The PDK used here is ASAP7 with modified .lib files: the timing, capacitance and power values were changed, while the .lef, .gds and wire RC files are unchanged. All results below are for the modified .lib, and differ from what the original PDK gives.

**config.mk**
```make
export PLATFORM = asap7
export DESIGN_NAME = split_ram_loader
export DESIGN_NICKNAME = d
export VERILOG_FILES = /design/src/rtl/split_ram_loader.sv
export SDC_FILE = /design/constraint.sdc
export NUM_CORES = 1
export LEC_CHECK = 0
export BC_NLDM_LIB_FILES = /design/modified/asap7sc7p5t_AO_RVT_FF_nldm_211120.lib /design/modified/asap7sc7p5t_INVBUF_RVT_FF_nldm_220122.lib /design/modified/asap7sc7p5t_OA_RVT_FF_nldm_211120.lib /design/modified/asap7sc7p5t_SIMPLE_RVT_FF_nldm_211120.lib /design/modified/asap7sc7p5t_SEQ_RVT_FF_nldm_220123.lib
export BUFFER_PORTS_ARGS = -buffer_cell BUFx3_ASAP7_75t_R
export CAP_MARGIN = 20
export CORE_ASPECT_RATIO = 1.25
export CORE_UTILIZATION = 55
export CORNER = BC
export DETAILED_ROUTE_END_ITERATION = 10
export PLACE_DENSITY = 0.79
export SETUP_SLACK_MARGIN = 2.0
export SLEW_MARGIN = 40
export SYNTH_ARGS = -nofsm -noshare
export SYNTH_HDL_FRONTEND = slang
export SYNTH_SLANG_ARGS = --single-unit
```
**constraint.sdc**
```tcl
# times in ps, capacitances in fF
create_clock -name clk -period 290 [get_ports clk]
set_input_delay 14.5 -clock clk [delete_from_list [all_inputs] [get_ports clk]]
set_output_delay 14.5 -clock clk [all_outputs]
set_load 5 [all_outputs]
```
**src/rtl/split_ram_loader.sv**
```systemverilog
// split_ram_loader: write sequencer for split_ram.
// Takes a valid/ready word stream and scatters it across NUM_RAMS banks in
// layer-interleaved order (word k -> bank k%NUM_RAMS, row k/NUM_RAMS).
// While a load is in progress it owns the shared RAM address. When idle it
// passes the consumer read address straight through.
// Ports:
//   clk, rst                 clock, synchronous active-high reset
//   start, num_rows          begin a load of num_rows rows (sampled in IDLE)
//   in_data/in_valid/in_ready  input word stream
//   rd_addr                  consumer read address, forwarded when idle
//   busy, done               load in progress / 1-cycle completion pulse
//   ram_data_wr, ram_wren    registered write data and one-hot bank strobe
//   ram_addr                 shared RAM address (write row or rd_addr)
module split_ram_loader #(
   parameter int unsigned NUM_RAMS  = 8,
   parameter int unsigned RAM_DEPTH = 256,
   parameter int unsigned RAM_WIDTH = 16
) (
   input  logic                           clk,
   input  logic                           rst,
   input  logic                           start,
   input  logic [$clog2(RAM_DEPTH):0]     num_rows,
   input  logic [RAM_WIDTH-1:0]           in_data,
   input  logic                           in_valid,
   output logic                           in_ready,
   input  logic [$clog2(RAM_DEPTH)-1:0]   rd_addr,
   output logic                           busy,
   output logic                           done,
   output logic [RAM_WIDTH-1:0]           ram_data_wr,
   output logic [NUM_RAMS-1:0]            ram_wren,
   output logic [$clog2(RAM_DEPTH)-1:0]   ram_addr
);

   localparam int unsigned AW = $clog2(RAM_DEPTH);
   localparam int unsigned BW = (NUM_RAMS > 1) ? $clog2(NUM_RAMS) : 1;

   localparam logic [AW:0]          DEPTH_ROWS = (AW+1)'(RAM_DEPTH);
   localparam logic [AW:0]          ROW_ONE    = (AW+1)'(1);
   localparam logic [BW-1:0]        BANK_LAST  = BW'(NUM_RAMS - 1);
   localparam logic [BW-1:0]        BANK_ONE   = BW'(1);
   localparam logic [NUM_RAMS-1:0]  WREN_ONE   = NUM_RAMS'(1);

   typedef enum logic [1:0] {IDLE, LOAD, FLUSH} state_t;

   state_t        state;
   logic [AW:0]   rows_q;
   // One bit wider than the row index so a full-depth load never wraps to row 0.
   logic [AW:0]   row_q;
   logic [BW-1:0] bank_q;
   logic [AW-1:0] addr_q;

   logic [AW:0]   rows_clamped_c;
   logic          handshake_c;
   logic          last_word_c;

   assign rows_clamped_c = (num_rows > DEPTH_ROWS) ? DEPTH_ROWS : num_rows;
   assign handshake_c    = in_valid & in_ready;
   assign last_word_c    = (bank_q == BANK_LAST) && ((row_q + ROW_ONE) == rows_q);

   // Idle read path is combinational so the consumer sees no added latency.
   assign ram_addr = busy ? addr_q : rd_addr;

   // Load sequencer with registered outputs.
   always_ff @(posedge clk) begin
      if (rst) begin
         state       <= IDLE;
         rows_q      <= '0;
         row_q       <= '0;
         bank_q      <= '0;
         addr_q      <= '0;
         in_ready    <= 1'b0;
         busy        <= 1'b0;
         done        <= 1'b0;
         ram_wren    <= '0;
         ram_data_wr <= '0;
      end else begin
         done     <= 1'b0;
         ram_wren <= '0;
         unique case (state)
            IDLE: begin
               if (start) begin
                  rows_q <= rows_clamped_c;
                  row_q  <= '0;
                  bank_q <= '0;
                  busy   <= 1'b1;
                  if (rows_clamped_c != '0) begin
                     state    <= LOAD;
                     in_ready <= 1'b1;
                  end else begin
                     state    <= FLUSH;
                  end
               end
            end
            LOAD: begin
               if (handshake_c) begin
                  ram_data_wr <= in_data;
                  ram_wren    <= WREN_ONE << bank_q;
                  addr_q      <= row_q[AW-1:0];
                  if (bank_q == BANK_LAST) begin
                     bank_q <= '0;
                     row_q  <= row_q + ROW_ONE;
                  end else begin
                     bank_q <= bank_q + BANK_ONE;
                  end
                  if (last_word_c) begin
                     state    <= FLUSH;
                     in_ready <= 1'b0;
                  end
               end
            end
            FLUSH: begin
               // Final write strobe is on the bus this cycle; close out the load.
               state <= IDLE;
               busy  <= 1'b0;
               done  <= 1'b1;
            end
            default: begin
               state    <= IDLE;
               in_ready <= 1'b0;
               busy     <= 1'b0;
            end
         endcase
      end
   end

endmodule

```
**asap7_excerpts/config.mk**
```make
# From asap7/config.mk (excerpt)
# The design's config.mk overrides what is set with ?=.
export DONT_USE_CELLS          = *x1p*_ASAP7* *xp*_ASAP7*
export DONT_USE_CELLS          += SDF* ICG*
export IO_PLACER_H             ?= M4
export IO_PLACER_V             ?= M5
export PLACE_DENSITY ?= 0.60
export MIN_ROUTING_LAYER       ?= M2
export MIN_CLK_ROUTING_LAYER   ?= M4
export MAX_ROUTING_LAYER       ?= M7
```
**asap7_excerpts/tech.lef**
```lef
# From asap7/lef/asap7_tech_1x_201209.lef (excerpt)
LAYER M2
  TYPE ROUTING ;
  DIRECTION HORIZONTAL ;
  WIDTH 0.018 ;
  PITCH 0.045 0.036 ;
END M2
LAYER M3
  TYPE ROUTING ;
  DIRECTION VERTICAL ;
  PITCH 0.036 ;
  WIDTH 0.018 ;
END M3
LAYER M4
  TYPE ROUTING ;
  DIRECTION HORIZONTAL ;
  PITCH 0.048 ;
  WIDTH 0.024 ;
END M4
LAYER M5
  TYPE ROUTING ;
  DIRECTION VERTICAL ;
  PITCH 0.048 ;
  WIDTH 0.024 ;
END M5
LAYER M6
  TYPE ROUTING ;
  DIRECTION HORIZONTAL ;
  PITCH 0.064 ;
  WIDTH 0.032 ;
END M6
LAYER M7
  TYPE ROUTING ;
  DIRECTION VERTICAL ;
  PITCH 0.064 ;
  WIDTH 0.032 ;
  TYPE ROUTING ;
  DIRECTION VERTICAL ;
END M7
# From asap7/lef/asap7sc7p5t_28_R_1x_220121a.lef (excerpt)
SITE asap7sc7p5t
  CLASS CORE ;
  SIZE 0.054 BY 0.270 ;
END asap7sc7p5t
```
**asap7_excerpts/setRC.tcl**
```tcl
# From asap7/setRC.tcl (excerpt)
# Resistance in kohm and capacitance in fF, per um of wire. Final timing uses extracted values instead.
set_layer_rc -layer M2 -resistance 4.62311E-02 -capacitance 1.84542E-01
set_layer_rc -layer M3 -resistance 3.63251E-02 -capacitance 1.53955E-01
set_layer_rc -layer M4 -resistance 2.03083E-02 -capacitance 1.89434E-01
set_layer_rc -layer M5 -resistance 1.93005E-02 -capacitance 1.71593E-01
set_layer_rc -layer M6 -resistance 1.18619E-02 -capacitance 1.76146E-01
set_layer_rc -layer M7 -resistance 1.25311E-02 -capacitance 1.47030E-01
set_wire_rc -signal -resistance 3.23151E-02 -capacitance 1.73323E-01
set_wire_rc -clock -resistance 5.13971E-02 -capacitance 1.44549E-01
```
**asap7_excerpts/modified/cells.lib**
```liberty
/* modified .lib (not the original values) */
/* An excerpt, not the whole library; the values are the modified ones that the flow read. Cells:
   for some kinds of gate, the type with the most instances after synthesis of the first run. Some
   cells of the worst setup path after synthesis of the first run are included. Delay tables are
   given for some arcs of that path, cut to the rows and columns near its slews and loads. Where
   several tables fit an arc's edges, the slowest sets its delay; tables that set no delay on this
   path are left out. Further tables are examples, with their first few index points only. All files
   have the units and conditions of the first. Everything else is left out. */
/* /design/modified/asap7sc7p5t_AO_RVT_FF_nldm_211120.lib (modified) */
library (asap7sc7p5t_AO_RVT_FF_nldm_211120) {
  delay_model : table_lookup;
  capacitive_load_unit (1,ff);
  leakage_power_unit : "1pW";
  time_unit : "1ps";
  voltage_unit : "1V";
  nom_voltage : 0.77;
  lu_table_template (delay_template_7x7_x1) {
    variable_1 : input_net_transition;
    variable_2 : total_output_net_capacitance;
  }
  cell (AO21x1_ASAP7_75t_R) {
    area : 0.08748;
    leakage_power () {
      value : 49.2091;
    }
    pin (Y) {
      direction : output;
      function : "(A1 * A2) + (B)";
      timing () {
        related_pin : "A1";
        timing_sense : positive_unate;
        timing_type : combinational;
        cell_rise (delay_template_7x7_x1) {
          index_1 ("5, 10, 20");
          index_2 ("0.72, 1.44");
          values ( \
            "10.2136, 12.0977", \
            "10.9408, 12.8281", \
            "12.1449, 14.0667" \
          );
        }
      }
    }
    pin (A1) {
      direction : input;
      capacitance : 0.79361;
    }
    pin (A2) {
      direction : input;
      capacitance : 0.811741;
    }
    pin (B) {
      direction : input;
      capacitance : 0.812113;
    }
  }
}
/* /design/modified/asap7sc7p5t_INVBUF_RVT_FF_nldm_220122.lib (modified) */
library (asap7sc7p5t_INVBUF_RVT_FF_nldm_211120) {
  lu_table_template (delay_template_7x7_x1) {
    variable_1 : input_net_transition;
    variable_2 : total_output_net_capacitance;
  }
  power_lut_template (power_template_7x7_x1) {
    variable_1 : input_transition_time;
    variable_2 : total_output_net_capacitance;
  }
  cell (BUFx2_ASAP7_75t_R) {
    area : 0.0729;
    leakage_power () {
      value : 48.708;
    }
    pin (Y) {
      direction : output;
      function : "A";
    }
    pin (A) {
      direction : input;
      capacitance : 0.611665;
    }
  }
  cell (BUFx4f_ASAP7_75t_R) {
    area : 0.11664;
    pin (Y) {
      direction : output;
      function : "A";
      timing () {
        related_pin : "A";
        timing_sense : positive_unate;
        timing_type : combinational;
        cell_fall (delay_template_7x7_x1) {
          index_1 ("10, 20, 40");
          index_2 ("2.88, 5.76, 11.52");
          values ( \
            "17.6965, 20.3713, 24.9678", \
            "21.4303, 24.0516, 28.6663", \
            "26.9885, 29.7978, 34.5505" \
          );
        }
      }
    }
    pin (A) {
      direction : input;
      capacitance : 1.15535;
    }
  }
  cell (INVx1_ASAP7_75t_R) {
    area : 0.04374;
    leakage_power () {
      value : 18.2651;
    }
    pin (Y) {
      direction : output;
      function : "!A";
      timing () {
        related_pin : "A";
        timing_sense : negative_unate;
        timing_type : combinational;
        cell_rise (delay_template_7x7_x1) {
          index_1 ("5, 10");
          index_2 ("0.72, 1.44");
          values ( \
            "3.86104, 5.32916", \
            "4.9598, 6.57931" \
          );
        }
      }
      internal_power () {
        related_pin : "A";
        rise_power (power_template_7x7_x1) {
          index_1 ("5, 10");
          index_2 ("0.72, 1.44, 2.88");
          values ( \
            "0.149869, 0.154352, 0.158029", \
            "0.144299, 0.146996, 0.149726" \
          );
        }
      }
    }
    pin (A) {
      direction : input;
      capacitance : 0.670042;
    }
  }
}
/* /design/modified/asap7sc7p5t_OA_RVT_FF_nldm_211120.lib (modified) */
library (asap7sc7p5t_OA_RVT_FF_nldm_211120) {
  lu_table_template (delay_template_7x7_x1) {
    variable_1 : input_net_transition;
    variable_2 : total_output_net_capacitance;
  }
  power_lut_template (power_template_7x7_x1) {
    variable_1 : input_transition_time;
    variable_2 : total_output_net_capacitance;
  }
  cell (OA211x2_ASAP7_75t_R) {
    area : 0.11664;
    leakage_power () {
      value : 84.5999;
    }
    pin (Y) {
      direction : output;
      function : "(A1 * B * C) + (A2 * B * C)";
      timing () {
        related_pin : "A2";
        timing_sense : positive_unate;
        timing_type : combinational;
        cell_rise (delay_template_7x7_x1) {
          index_1 ("10, 20, 40");
          index_2 ("1.44, 2.88");
          values ( \
            "20.7163, 23.6629", \
            "23.6337, 26.5603", \
            "27.9253, 30.9258" \
          );
        }
      }
      timing () {
        related_pin : "B";
        timing_sense : positive_unate;
        timing_type : combinational;
        when : "(A1 * A2 * C)";
        cell_fall (delay_template_7x7_x1) {
          index_1 ("5, 10");
          index_2 ("1.44, 2.88");
          values ( \
            "26.338, 29.3033", \
            "27.9691, 30.931" \
          );
        }
      }
      internal_power () {
        related_pin : "C";
        when : "(!A1 * A2 * B)";
        rise_power (power_template_7x7_x1) {
          index_1 ("5, 10");
          index_2 ("1.44, 2.88, 5.76");
          values ( \
            "0.133029, 0.136507, 0.141859", \
            "0.131795, 0.135155, 0.140554" \
          );
        }
      }
    }
    pin (A1) {
      direction : input;
      capacitance : 0.573636;
    }
    pin (A2) {
      direction : input;
      capacitance : 0.604644;
    }
    pin (B) {
      direction : input;
      capacitance : 0.463238;
    }
    pin (C) {
      direction : input;
      capacitance : 0.474097;
    }
  }
}
/* /design/modified/asap7sc7p5t_SIMPLE_RVT_FF_nldm_211120.lib (modified) */
library (asap7sc7p5t_SIMPLE_RVT_FF_nldm_250407) {
  lu_table_template (delay_template_7x7) {
    variable_1 : input_net_transition;
    variable_2 : total_output_net_capacitance;
  }
  cell (AND3x1_ASAP7_75t_R) {
    area : 0.08748;
    cell_leakage_power : 47.0721;
    leakage_power () {
      value : 47.0721;
    }
    pin (Y) {
      direction : output;
      function : "(A * B * C)";
      timing () {
        related_pin : "A";
        timing_sense : positive_unate;
        timing_type : combinational;
        cell_rise (delay_template_7x7) {
          index_1 ("5, 10, 20");
          index_2 ("0.72, 1.44, 2.88");
          values ( \
            "20.524, 23.8597, 29.5556", \
            "22.1603, 25.4774, 31.1644", \
            "25.4036, 28.7382, 34.4431" \
          );
        }
      }
    }
    pin (A) {
      direction : input;
      capacitance : 0.705588;
    }
    pin (B) {
      direction : input;
      capacitance : 0.661443;
    }
    pin (C) {
      direction : input;
      capacitance : 0.69705;
    }
  }
  cell (NAND2x1_ASAP7_75t_R) {
    area : 0.08748;
    cell_leakage_power : 38.7021;
    leakage_power () {
      value : 38.7021;
    }
    pin (Y) {
      direction : output;
      function : "(!A) + (!B)";
    }
    pin (A) {
      direction : input;
      capacitance : 1.19767;
    }
    pin (B) {
      direction : input;
      capacitance : 1.19941;
    }
  }
  cell (NAND3x1_ASAP7_75t_R) {
    area : 0.16038;
    pin (Y) {
      direction : output;
      function : "(!A) + (!B) + (!C)";
      timing () {
        related_pin : "B";
        timing_sense : negative_unate;
        timing_type : combinational;
        cell_rise (delay_template_7x7) {
          index_1 ("5, 10, 20, 40");
          index_2 ("1.44, 2.88, 5.76");
          values ( \
            "9.29068, 12.5192, 18.8453", \
            "10.5744, 13.8372, 20.208", \
            "13.2878, 16.5758, 22.9719", \
            "17.5837, 21.7286, 28.6532" \
          );
        }
      }
    }
    pin (A) {
      direction : input;
      capacitance : 1.57695;
    }
    pin (B) {
      direction : input;
      capacitance : 1.53398;
    }
    pin (C) {
      direction : input;
      capacitance : 1.48009;
    }
  }
  cell (NOR2x1_ASAP7_75t_R) {
    area : 0.08748;
    cell_leakage_power : 23.8539;
    leakage_power () {
      value : 23.8539;
    }
    pin (Y) {
      direction : output;
      function : "(!A * !B)";
      timing () {
        related_pin : "A";
        timing_sense : negative_unate;
        timing_type : combinational;
        cell_rise (delay_template_7x7) {
          index_1 ("5, 10, 20");
          index_2 ("0.72, 1.44");
          values ( \
            "8.03138, 10.2675", \
            "9.47399, 11.7814", \
            "11.3325, 14.0836" \
          );
        }
      }
    }
    pin (A) {
      direction : input;
      capacitance : 1.11123;
    }
    pin (B) {
      direction : input;
      capacitance : 1.12627;
    }
  }
  cell (OR2x2_ASAP7_75t_R) {
    area : 0.08748;
    cell_leakage_power : 49.1275;
    leakage_power () {
      value : 49.1275;
    }
    pin (Y) {
      direction : output;
      function : "(A) + (B)";
    }
    pin (A) {
      direction : input;
      capacitance : 0.562637;
    }
    pin (B) {
      direction : input;
      capacitance : 0.560601;
    }
  }
  cell (OR4x2_ASAP7_75t_R) {
    area : 0.11664;
    pin (Y) {
      direction : output;
      function : "(A) + (B) + (C) + (D)";
      timing () {
        related_pin : "B";
        timing_sense : positive_unate;
        timing_type : combinational;
        cell_fall (delay_template_7x7) {
          index_1 ("10, 20");
          index_2 ("2.88, 5.76, 11.52");
          values ( \
            "39.5594, 45.6452, 55.6102", \
            "42.0077, 48.0917, 58.0616" \
          );
        }
      }
    }
    pin (A) {
      direction : input;
      capacitance : 0.643814;
    }
    pin (B) {
      direction : input;
      capacitance : 0.601691;
    }
    pin (C) {
      direction : input;
      capacitance : 0.599449;
    }
    pin (D) {
      direction : input;
      capacitance : 0.617121;
    }
  }
  cell (XNOR2x1_ASAP7_75t_R) {
    area : 0.17496;
    pin (Y) {
      direction : output;
      function : "(A * B) + (!A * !B)";
      timing () {
        related_pin : "A";
        timing_sense : positive_unate;
        timing_type : combinational;
        when : "B";
        cell_fall (delay_template_7x7) {
          index_1 ("10, 20, 40");
          index_2 ("0.72, 1.44, 2.88");
          values ( \
            "13.4754, 14.9303, 17.6501", \
            "15.8301, 17.3586, 20.155", \
            "19.4252, 20.9914, 23.8347" \
          );
        }
      }
    }
    pin (A) {
      direction : input;
      capacitance : 2.05109;
    }
    pin (B) {
      direction : input;
      capacitance : 2.07307;
    }
  }
  cell (XNOR2x2_ASAP7_75t_R) {
    area : 0.16038;
    cell_leakage_power : 92.619;
    leakage_power () {
      value : 92.619;
    }
    pin (Y) {
      direction : output;
      function : "(A * B) + (!A * !B)";
    }
    pin (A) {
      direction : input;
      capacitance : 1.32033;
    }
    pin (B) {
      direction : input;
      capacitance : 1.23749;
    }
  }
}
/* /design/modified/asap7sc7p5t_SEQ_RVT_FF_nldm_220123.lib (modified) */
library (asap7sc7p5t_SEQ_RVT_FF_nldm_220123) {
  lu_table_template (delay_template_7x7) {
    variable_1 : input_net_transition;
    variable_2 : total_output_net_capacitance;
  }
  power_lut_template (passive_power_template_7x1) {
    variable_1 : input_transition_time;
  }
  cell (DFFHQNx1_ASAP7_75t_R) {
    area : 0.2916;
    leakage_power () {
      value : 58.7722;
    }
    pin (QN) {
      direction : output;
      function : "IQN";
      timing () {
        related_pin : "CLK";
        timing_sense : non_unate;
        timing_type : rising_edge;
        cell_fall (delay_template_7x7) {
          index_1 ("5, 10, 20");
          index_2 ("0.72, 1.44");
          values ( \
            "35.1209, 39.01", \
            "36.7831, 40.6756", \
            "39.7425, 43.6361" \
          );
        }
      }
    }
    pin (CLK) {
      direction : input;
      capacitance : 0.51157;
      internal_power () {
        when : "(!D * !QN)";
        fall_power (passive_power_template_7x1) {
          index_1 ("5, 10, 20");
          values ( \
            "0.627747, 0.62268, 0.61817" \
          );
        }
      }
    }
    pin (D) {
      direction : input;
      capacitance : 0.608923;
    }
    ff (IQN,IQNN) {
      clocked_on : "CLK";
      next_state : "!D";
    }
  }
}
```
The following results are with the modified .lib, not the original.
# --- Cells and area after synthesis of the first run, for the excerpt's cell types ---
synth_cells_by_type:
  columns: ["cell_type", "count", "area_um2"]
  rows:
  - ["DFFHQNx1", 58, 16.913]
  - ["INVx1", 49, 2.143]
  - ["OA211x2", 31, 3.616]
  - ["NOR2x1", 24, 2.100]
  - ["BUFx2", 22, 1.604]
  - ["OR2x2", 17, 1.487]
  - ["AO21x1", 16, 1.400]
  - ["NAND2x1", 13, 1.137]
  - ["AND3x1", 12, 1.050]
  - ["XNOR2x2", 10, 1.604]
  - ["XNOR2x1", 2, 0.350]
  - ["NAND3x1", 2, 0.321]
  - ["BUFx4f", 2, 0.233]
  - ["OR4x2", 2, 0.233]
  - ["types not in the excerpt (15)", 64, 6.721]
  - ["all cells", 324, 40.911]

# --- Slew, load and delay along the worst setup path after synthesis of the first run ---
# No wires, ideal clock.
synth_path_start:
  path_type: "flip-flop to flip-flop"
  launch_clock_arrival_ps: 0.0
synth_arcs:
  columns: ["cell_type", "pins", "edges", "input_transition_ps", "load_cap_fF", "cell_delay_ps"]
  rows:
  - ["DFFHQNx1", "CLK -> QN", "rise -> fall", 0.0, 1.15, 35.8]
  - ["BUFx4f", "A -> Y", "fall -> fall", 17.0, 6.59, 23.6]
  - ["OR4x2", "B -> Y", "fall -> fall", 14.3, 5.12, 45.3]
  - ["OR4x2", "D -> Y", "fall -> fall", 25.4, 5.74, 49.9]
  - ["XNOR2x1", "A -> Y", "fall -> fall", 27.0, 0.46, 16.5]
  - ["OA211x2", "B -> Y", "fall -> fall", 8.1, 1.48, 27.5]
  - ["NAND3x1", "B -> Y", "fall -> rise", 11.7, 2.44, 13.3]
  - ["OA211x2", "A2 -> Y", "rise -> rise", 20.7, 0.61, 22.1]
synth_capture:
  t_arrival_ps: 234.1
  t_required_ps: 273.4
  setup_slack_ps: 39.3

The following results are with the modified .lib, not the original.
==> results.yml, run 1 <==
clock_tree:
  clkSlewWorstSetupHoldPaths_ps: 30
  cts_hold_buf: 38
  clock_latency_ps: 57
  cts_setup_buffers: 0
  root_buffer: "BUFx2"
  cts_inserted_buffers: 9
  clockBufferDepth: 2
  cts_resized: 0
  cts-htree-levels: 3
  clkSinkCount: 58
  cts_tree: "done"
critical_path:
  cp_num_cells: 6
  worst-path-buf-inv: 0
  r2r-start: "row_q[2]$_SDFFE_PP0P_"
  cp.required_ps: 338
  worstPathArrival_ps: 303
  crit_family: "simple AND/OR/NAND/NOR gates"
  crit_fanout: 7
  start_kind: "flop"
  slowest_stage: "DFFHQNx1"
  reg2reg_depth: 6
  path_cells: "OR4x2, OR4x2, XNOR2x1, OA211x2, NAND3x1, OA211x2"
  cp-end-kind: "flop"
  slowest_delay_ps: 60
  crit_start: "row_q[2]$_SDFFE_PP0P_"
  setup.worst_path.class: "flop to flop"
power_and_ir_drop:
  p_sw_share_pct: 34.6
  p_int_uw: 359
  seq_power_share_pct: 51.5
  p_sw_uw: 190
  power_frac_comb_pct: 17.7
  power_density_nw_per_um2: 10500
  leakagePower_nw: 18.9
  pwr-share-clk_pct: 30.8
  ir_drop_v: 0.00268
timing:
  fin_crit_ps: 256
  rsz0062_at_grt: "no"
  hold_viol: 0
  post-route-period-util_pct: 88.1
  clock.fmax_mhz: 3910
  slew_violations: 0
  tightest_slew_ps: 143
  relSlewSlack_pct: 55.3
  tns_ps: 0
  skew_ps: 4.90
  setup_viol: 0
synthesis:
  synth-seq-cells: 58
  ys_seq_area_share_pct: 41.3
  synth_area_per_cell_sq_um: 0.126
  synth_top_area_share_pct: 41.3
  ys_warn_count: 1
  syn-num-nets: 361
  synth_largest_area_cell: "DFFHQNx1"
  postSynthCellCount: 324
  synth_area_leaders: "DFFHQNx1, OA211x2, INVx1"
  syn_area_sq_um: 40.9
  ys_types: 29
die:
  rows: 35
  ios: 72
  die_h_microns: 11.6
  die_area_sq_um: 113
  die_w_microns: 9.71
  start_util_pct: 56.5
  core_sq_um: 72.5
route:
  wl_m4_microns: 57
  totalWireLength_microns: 789
  wirelength_m2_microns: 302
  drc: 0
  wl_m3_microns: 390
  ant_nets: 0
  drt_pass1_iterations: 4
  vias: 3115
  drt_iter0_drc: 63
  viasPerCell: 6.17
  wire_per_inst_microns: 1.56
cells_and_area:
  synthToLayoutAreaGrowth_pct: 27.8
  antenna_cells: 0
  mostFrequentLayoutCells: "BUFx3, DFFHQNx1, BUFx2"
  layout.nets: 467
  drive_gt1_share_pct: 50.6
  final_cells: 505
  layout_commonest_cell: "BUFx3"
run_status:
  status: "completed"
global_routing:
  grt_start_max_net_pins: 41
  grt_pass1_vias: 2903
  grtUsageTotal_pct: 8.64
  grt_pass1_wl_mm: 1.28
  overflow: 0
place:
  io_buffer_count: 71
  hpwl_microns: 548
  gp_congestion: 0.529
  dp.cells: 448
hold_path:
  min-delay-start: "start"
  hold_path.class: "primary input to flop"
  min_path_cells: 5
flow_run:
  max_cap_viol_count: 0
[metal layers]
metal | GRT usage (%) | up-vias | part of all wire [%]
M7 | 0 | - | 0
M6 | 0 | 0 | 0
M5 | 3.49 | 0 | 4.8
M4 | 3.49 | 41 | 7.2
M3 | 18.1 | 165 | 49
M2 | 17.1 | 1619 | 38
M1 | - | 1290 | -
[power groups by stage]
stage	sequential, mW	combinational (mW)	clock (mW)
4_1_cts	0.283	0.0963	0.172
5_1_grt	0.284	0.102	0.182
6_report	0.283	0.0971	0.170
2_1_floorplan	0.286	0.0726	0
3_5_place_dp	0.293	0.0883	0
3_3_place_gp	0.293	0.0879	0
[state kept, by name, indices dropped and copies added (netlist names)]
name and flops:
in_ready 1, ram_wren 8, done 1, addr_q 8
bank_q 3, row_q 9, state 2, ram_data_wr 16
rows_q 9, busy 1
[tightest hold or removal path, cell delays in order]
cell      delay (ps)
BUFx2             13
BUFx3             16
AND2x2            20
INVx1              6
AOI221x1           9
[final cells by class]
type,instances,area [sq um]
Clock buffer,10,0.889
Clock inverter,6,0.481
Fill cell,381,20.2
Inverter,50,2.20
Multi-Input combinational cell,192,20.0
Sequential cell,58,16.9
Tap cell,70,2.04
Timing Repair Buffer,119,9.81
[cells in the mapped netlist (all sizes together)]
master / number
DFFHQN: 58
INV: 50
OA211: 31
BUF: 24
NOR2: 24
OA21: 18
OR2: 17
AO21: 16
NAND2: 13
OR3: 13
AND3: 12
XNOR2: 12
AND4: 8
OAI21: 5
OR4: 5
AND2: 4
AND5: 2
AO32: 2
AOI21: 2
NAND3: 2
OAI22: 2
OR5: 2
AOI221: 1
XOR2: 1
[logic make-up (layout without fill, tap and decap cells)]
| kind of cell | Yosys count | after routing | synth area share (%) |
|---|---|---|---|
| DFF | 58 | 58 | 41.3 |
| xor gates and xnor gates | 13 | 13 | 5.17 |
| and+or+nand+nor | 102 | 102 | 23.1 |
| buffers and inverters | 74 | 185 | 9.87 |
| AOI/OAI and AO/OA | 77 | 77 | 20.5 |
[final timing paths]
kind                            slack (ps)                     to
worst max-delay path                    34  in_ready$_SDFFE_PP0P_
worst min-delay path                     8  state[1]$_SDFFE_PP0P_
worst max register to register          34  in_ready$_SDFFE_PP0P_
worst min register to register          51  row_q[8]$_SDFFE_PP0P_
[per-stage QoR]
step / power [mW] / hold slack [ps] / utilization (%) / area (sq um) / setup WS, ps
2_1_floorplan: 0.359 / 25.4 / - / 40.9 / 39.3
3_3_place_gp: 0.381 / 31.6 / 66.2 / 47.9 / 37.6
3_5_place_dp: 0.382 / 32.1 / 66.2 / 47.9 / 34.9
4_1_cts: 0.552 / 0.0270 / 71.9 / 52.1 / 34.9
5_1_grt: 0.568 / 5.44 / 72.2 / 52.3 / 28.1
6_report: 0.550 / 8.27 / 72.2 / 52.3 / 34.4
Note: power is estimated with default switching activity, not from simulation.
==> run 2: changes to the inputs <==
--- a/config.mk
+++ b/config.mk
@@ -10,8 +10,8 @@
 export CAP_MARGIN = 20
 export CORE_ASPECT_RATIO = 1.25
-export CORE_UTILIZATION = 55
+export CORE_UTILIZATION = 49
 export CORNER = BC
 export DETAILED_ROUTE_END_ITERATION = 10
-export PLACE_DENSITY = 0.79
+export PLACE_DENSITY = 0.74
 export SETUP_SLACK_MARGIN = 2.0
 export SLEW_MARGIN = 40
==> constraint.sdc (replaced) <==
# times in ps, capacitances in fF
create_clock -name clk -period 210 [get_ports clk]
set_input_delay 10.5 -clock clk [delete_from_list [all_inputs] [get_ports clk]]
set_output_delay 10.5 -clock clk [all_outputs]
set_load 2 [all_outputs]
The following results are with the modified .lib, not the original.
==> run 2 against run 1 <==
  * The run now ends with negative setup slack unresolved
  * Clock power up 35%
  * First-iteration DRC count increased by 7.9%
  * Sequential power increased by 36%
  * Setup slack worse by 57 ps
  * Critical endpoint unchanged
  * Largest cell class unchanged
  * Largest power group unchanged
==> results.yml, run 2 (synthesized netlist as in run 1, its figures left out) <==
run_status:
  status: "complete, but fails checks"
  violations: "negative setup slack"
route:
  wire_per_inst_microns: 1.56
  wl_m4_microns: 76
  vias: 3221
  drt_pass1_iterations: 3
  drt_iter0_drc: 68
  wirelength_m2_microns: 314
  drc: 0
  totalWireLength_microns: 848
  viasPerCell: 5.94
  ant_nets: 0
  wl_m3_microns: 426
timing:
  fin_crit_ps: 233
  post-route-period-util_pct: 111
  tightest_slew_ps: 56.3
  skew_ps: 4.80
  rsz0062_at_grt: "yes"
  setup_viol: 4
  clock.fmax_mhz: 4300
  slew_violations: 0
  relSlewSlack_pct: 82.4
  layout_setup_ws_ps: -22.7
  hold_viol: 0
place:
  placed_area_sq_um: 51.2
  dp.cells: 482
  hpwl_microns: 619
  gp_congestion: 0.525
  io_buffer_count: 71
die:
  core_sq_um: 80.9
  die_w_microns: 10.2
  die_h_microns: 12.2
  ios: 72
  die_area_sq_um: 124
  start_util_pct: 50.6
  rows: 37
critical_path:
  crit_start: "row_q[2]$_SDFFE_PP0P_"
  r2r-start: "row_q[2]$_SDFFE_PP0P_"
  cp.required_ps: 257
  slowest_delay_ps: 51
  reg2reg_depth: 6
  r2r_end: "in_ready$_SDFFE_PP0P_"
  setup.worst_path.class: "flop to flop"
  rrSetupSlack_ps: -23
  crit_fanout: 4
  worstPathArrival_ps: 280
  slowest_stage: "DFFHQNx1"
  path_cells: "OR4x2, OR4x2, XNOR2x1, OA211x2, NAND3x1, OA211x2"
  cp-end-kind: "flop"
  start_kind: "flop"
hold_path:
  min-delay-start: "start"
  min_path_cells: 5
  hold_path.class: "primary input to flop"
  worstHoldEndpoint: "state[1]$_SDFFE_PP0P_"
power_and_ir_drop:
  leakagePower_nw: 22.0
  ir_drop_v: 0.00326
  power_density_nw_per_um2: 13500
flow_run:
  max_cap_viol_count: 0
clock_tree:
  clkSinkCount: 58
  clock_latency_ps: 56
  root_buffer: "BUFx2"
  clkSlewWorstSetupHoldPaths_ps: 27
  clockBufferDepth: 2
  cts_tree: "done"
  cts-htree-levels: 3
  cts_inserted_buffers: 9
cells_and_area:
  reg_top3: "ram_data_wr x16, row_q x9, rows_q x9"
  antenna_cells: 0
  final_cell_area_sq_um: 56.0
  drive_gt1_share_pct: 54.9
  regMostFlops: "ram_data_wr"
  final_util_pct: 69.3
  multi_input_area_sq_um: 20.1
  layout.nets: 500
  synthToLayoutAreaGrowth_pct: 37.0
  final_cells: 542
  fillers: 418
  regArea_sq_um: 16.9
  largest_reg_flops: 16
  mostFrequentLayoutCells: "BUFx3, DFFHQNx1, BUFx2"
  layout_commonest_cell: "BUFx3"
global_routing:
  grt_pass1_vias: 3190
  grt_pass1_wl_mm: 1.42
  grtUsageTotal_pct: 8.90
  overflow: 0
  grt_start_max_net_pins: 24
-- run 2: timing repair --
item | CTS | global route
gates resized for setup | 1 | 1
hold buffers | 40 | 0
setup buffers | 2 | 2
pin swaps | 6 | 3
setup endpoints to repair | 4 | 15
hold endpoints to repair | 39 | 0
-- run 2: per-stage QoR --
stage	hold WS, ps	power, mW	TNS [ps]	worst slack [ps]
floorplan	21.4	0.485	-144	-38.7
global placement	28.7	0.524	-52.9	-21.3
detailed placement	28.7	0.526	-65.4	-25.0
CTS	0.628	0.758	-52.0	-21.7
global route	0.408	0.781	-71.6	-26.7
finish	4.28	0.755	-55.1	-22.7
-- run 2: power breakdown --
group | switching, mW | internal [mW]
clock network | 0.155 | 0.0750
logic | 0.0784 | 0.0622
registers | 0.0107 | 0.373
-- run 2: worst max-delay path, delay by kind of cell, from the launching register on --
family / cells / cell delay [ps]
xor+xnor: 1 / 17
compound gates: 2 / 51
flops: 1 / 51
simple gates: 3 / 105
-- run 2: worst max-delay path by stage --
stage,end,slack [ps],cells after the start
2_1_floorplan,in_ready$_SDFFE_PP0P_,-39,7
4_1_cts,in_ready$_SDFFE_PP0P_,-22,6
3_3_place_gp,in_ready$_SDFFE_PP0P_,-21,6
3_5_place_dp,in_ready$_SDFFE_PP0P_,-25,6
6_report,in_ready$_SDFFE_PP0P_,-23,6
5_1_grt,in_ready$_SDFFE_PP0P_,-27,6
-- run 2: per-layer routing --
metal / up-vias / track usage [%] / share of wire (%)
M7: - / 0 / 0
M6: 0 / 0 / 0
M5: 0 / 3.79 / 3.5
M4: 31 / 2.99 / 9.0
M3: 147 / 18.4 / 50
M2: 1686 / 18.3 / 37
M1: 1357 / - / -
-- run 2: layout make-up --
| type | count | area share, % |
|---|---|---|
| well taps | 74 | 3.85 |
| clock buffers | 12 | 2.03 |
| inverters | 50 | 3.95 |
| clock inverters | 4 | 0.520 |
| flip-flops and latches | 58 | 30.2 |
| multi-input cells | 192 | 35.8 |
| repair buffers | 152 | 23.6 |
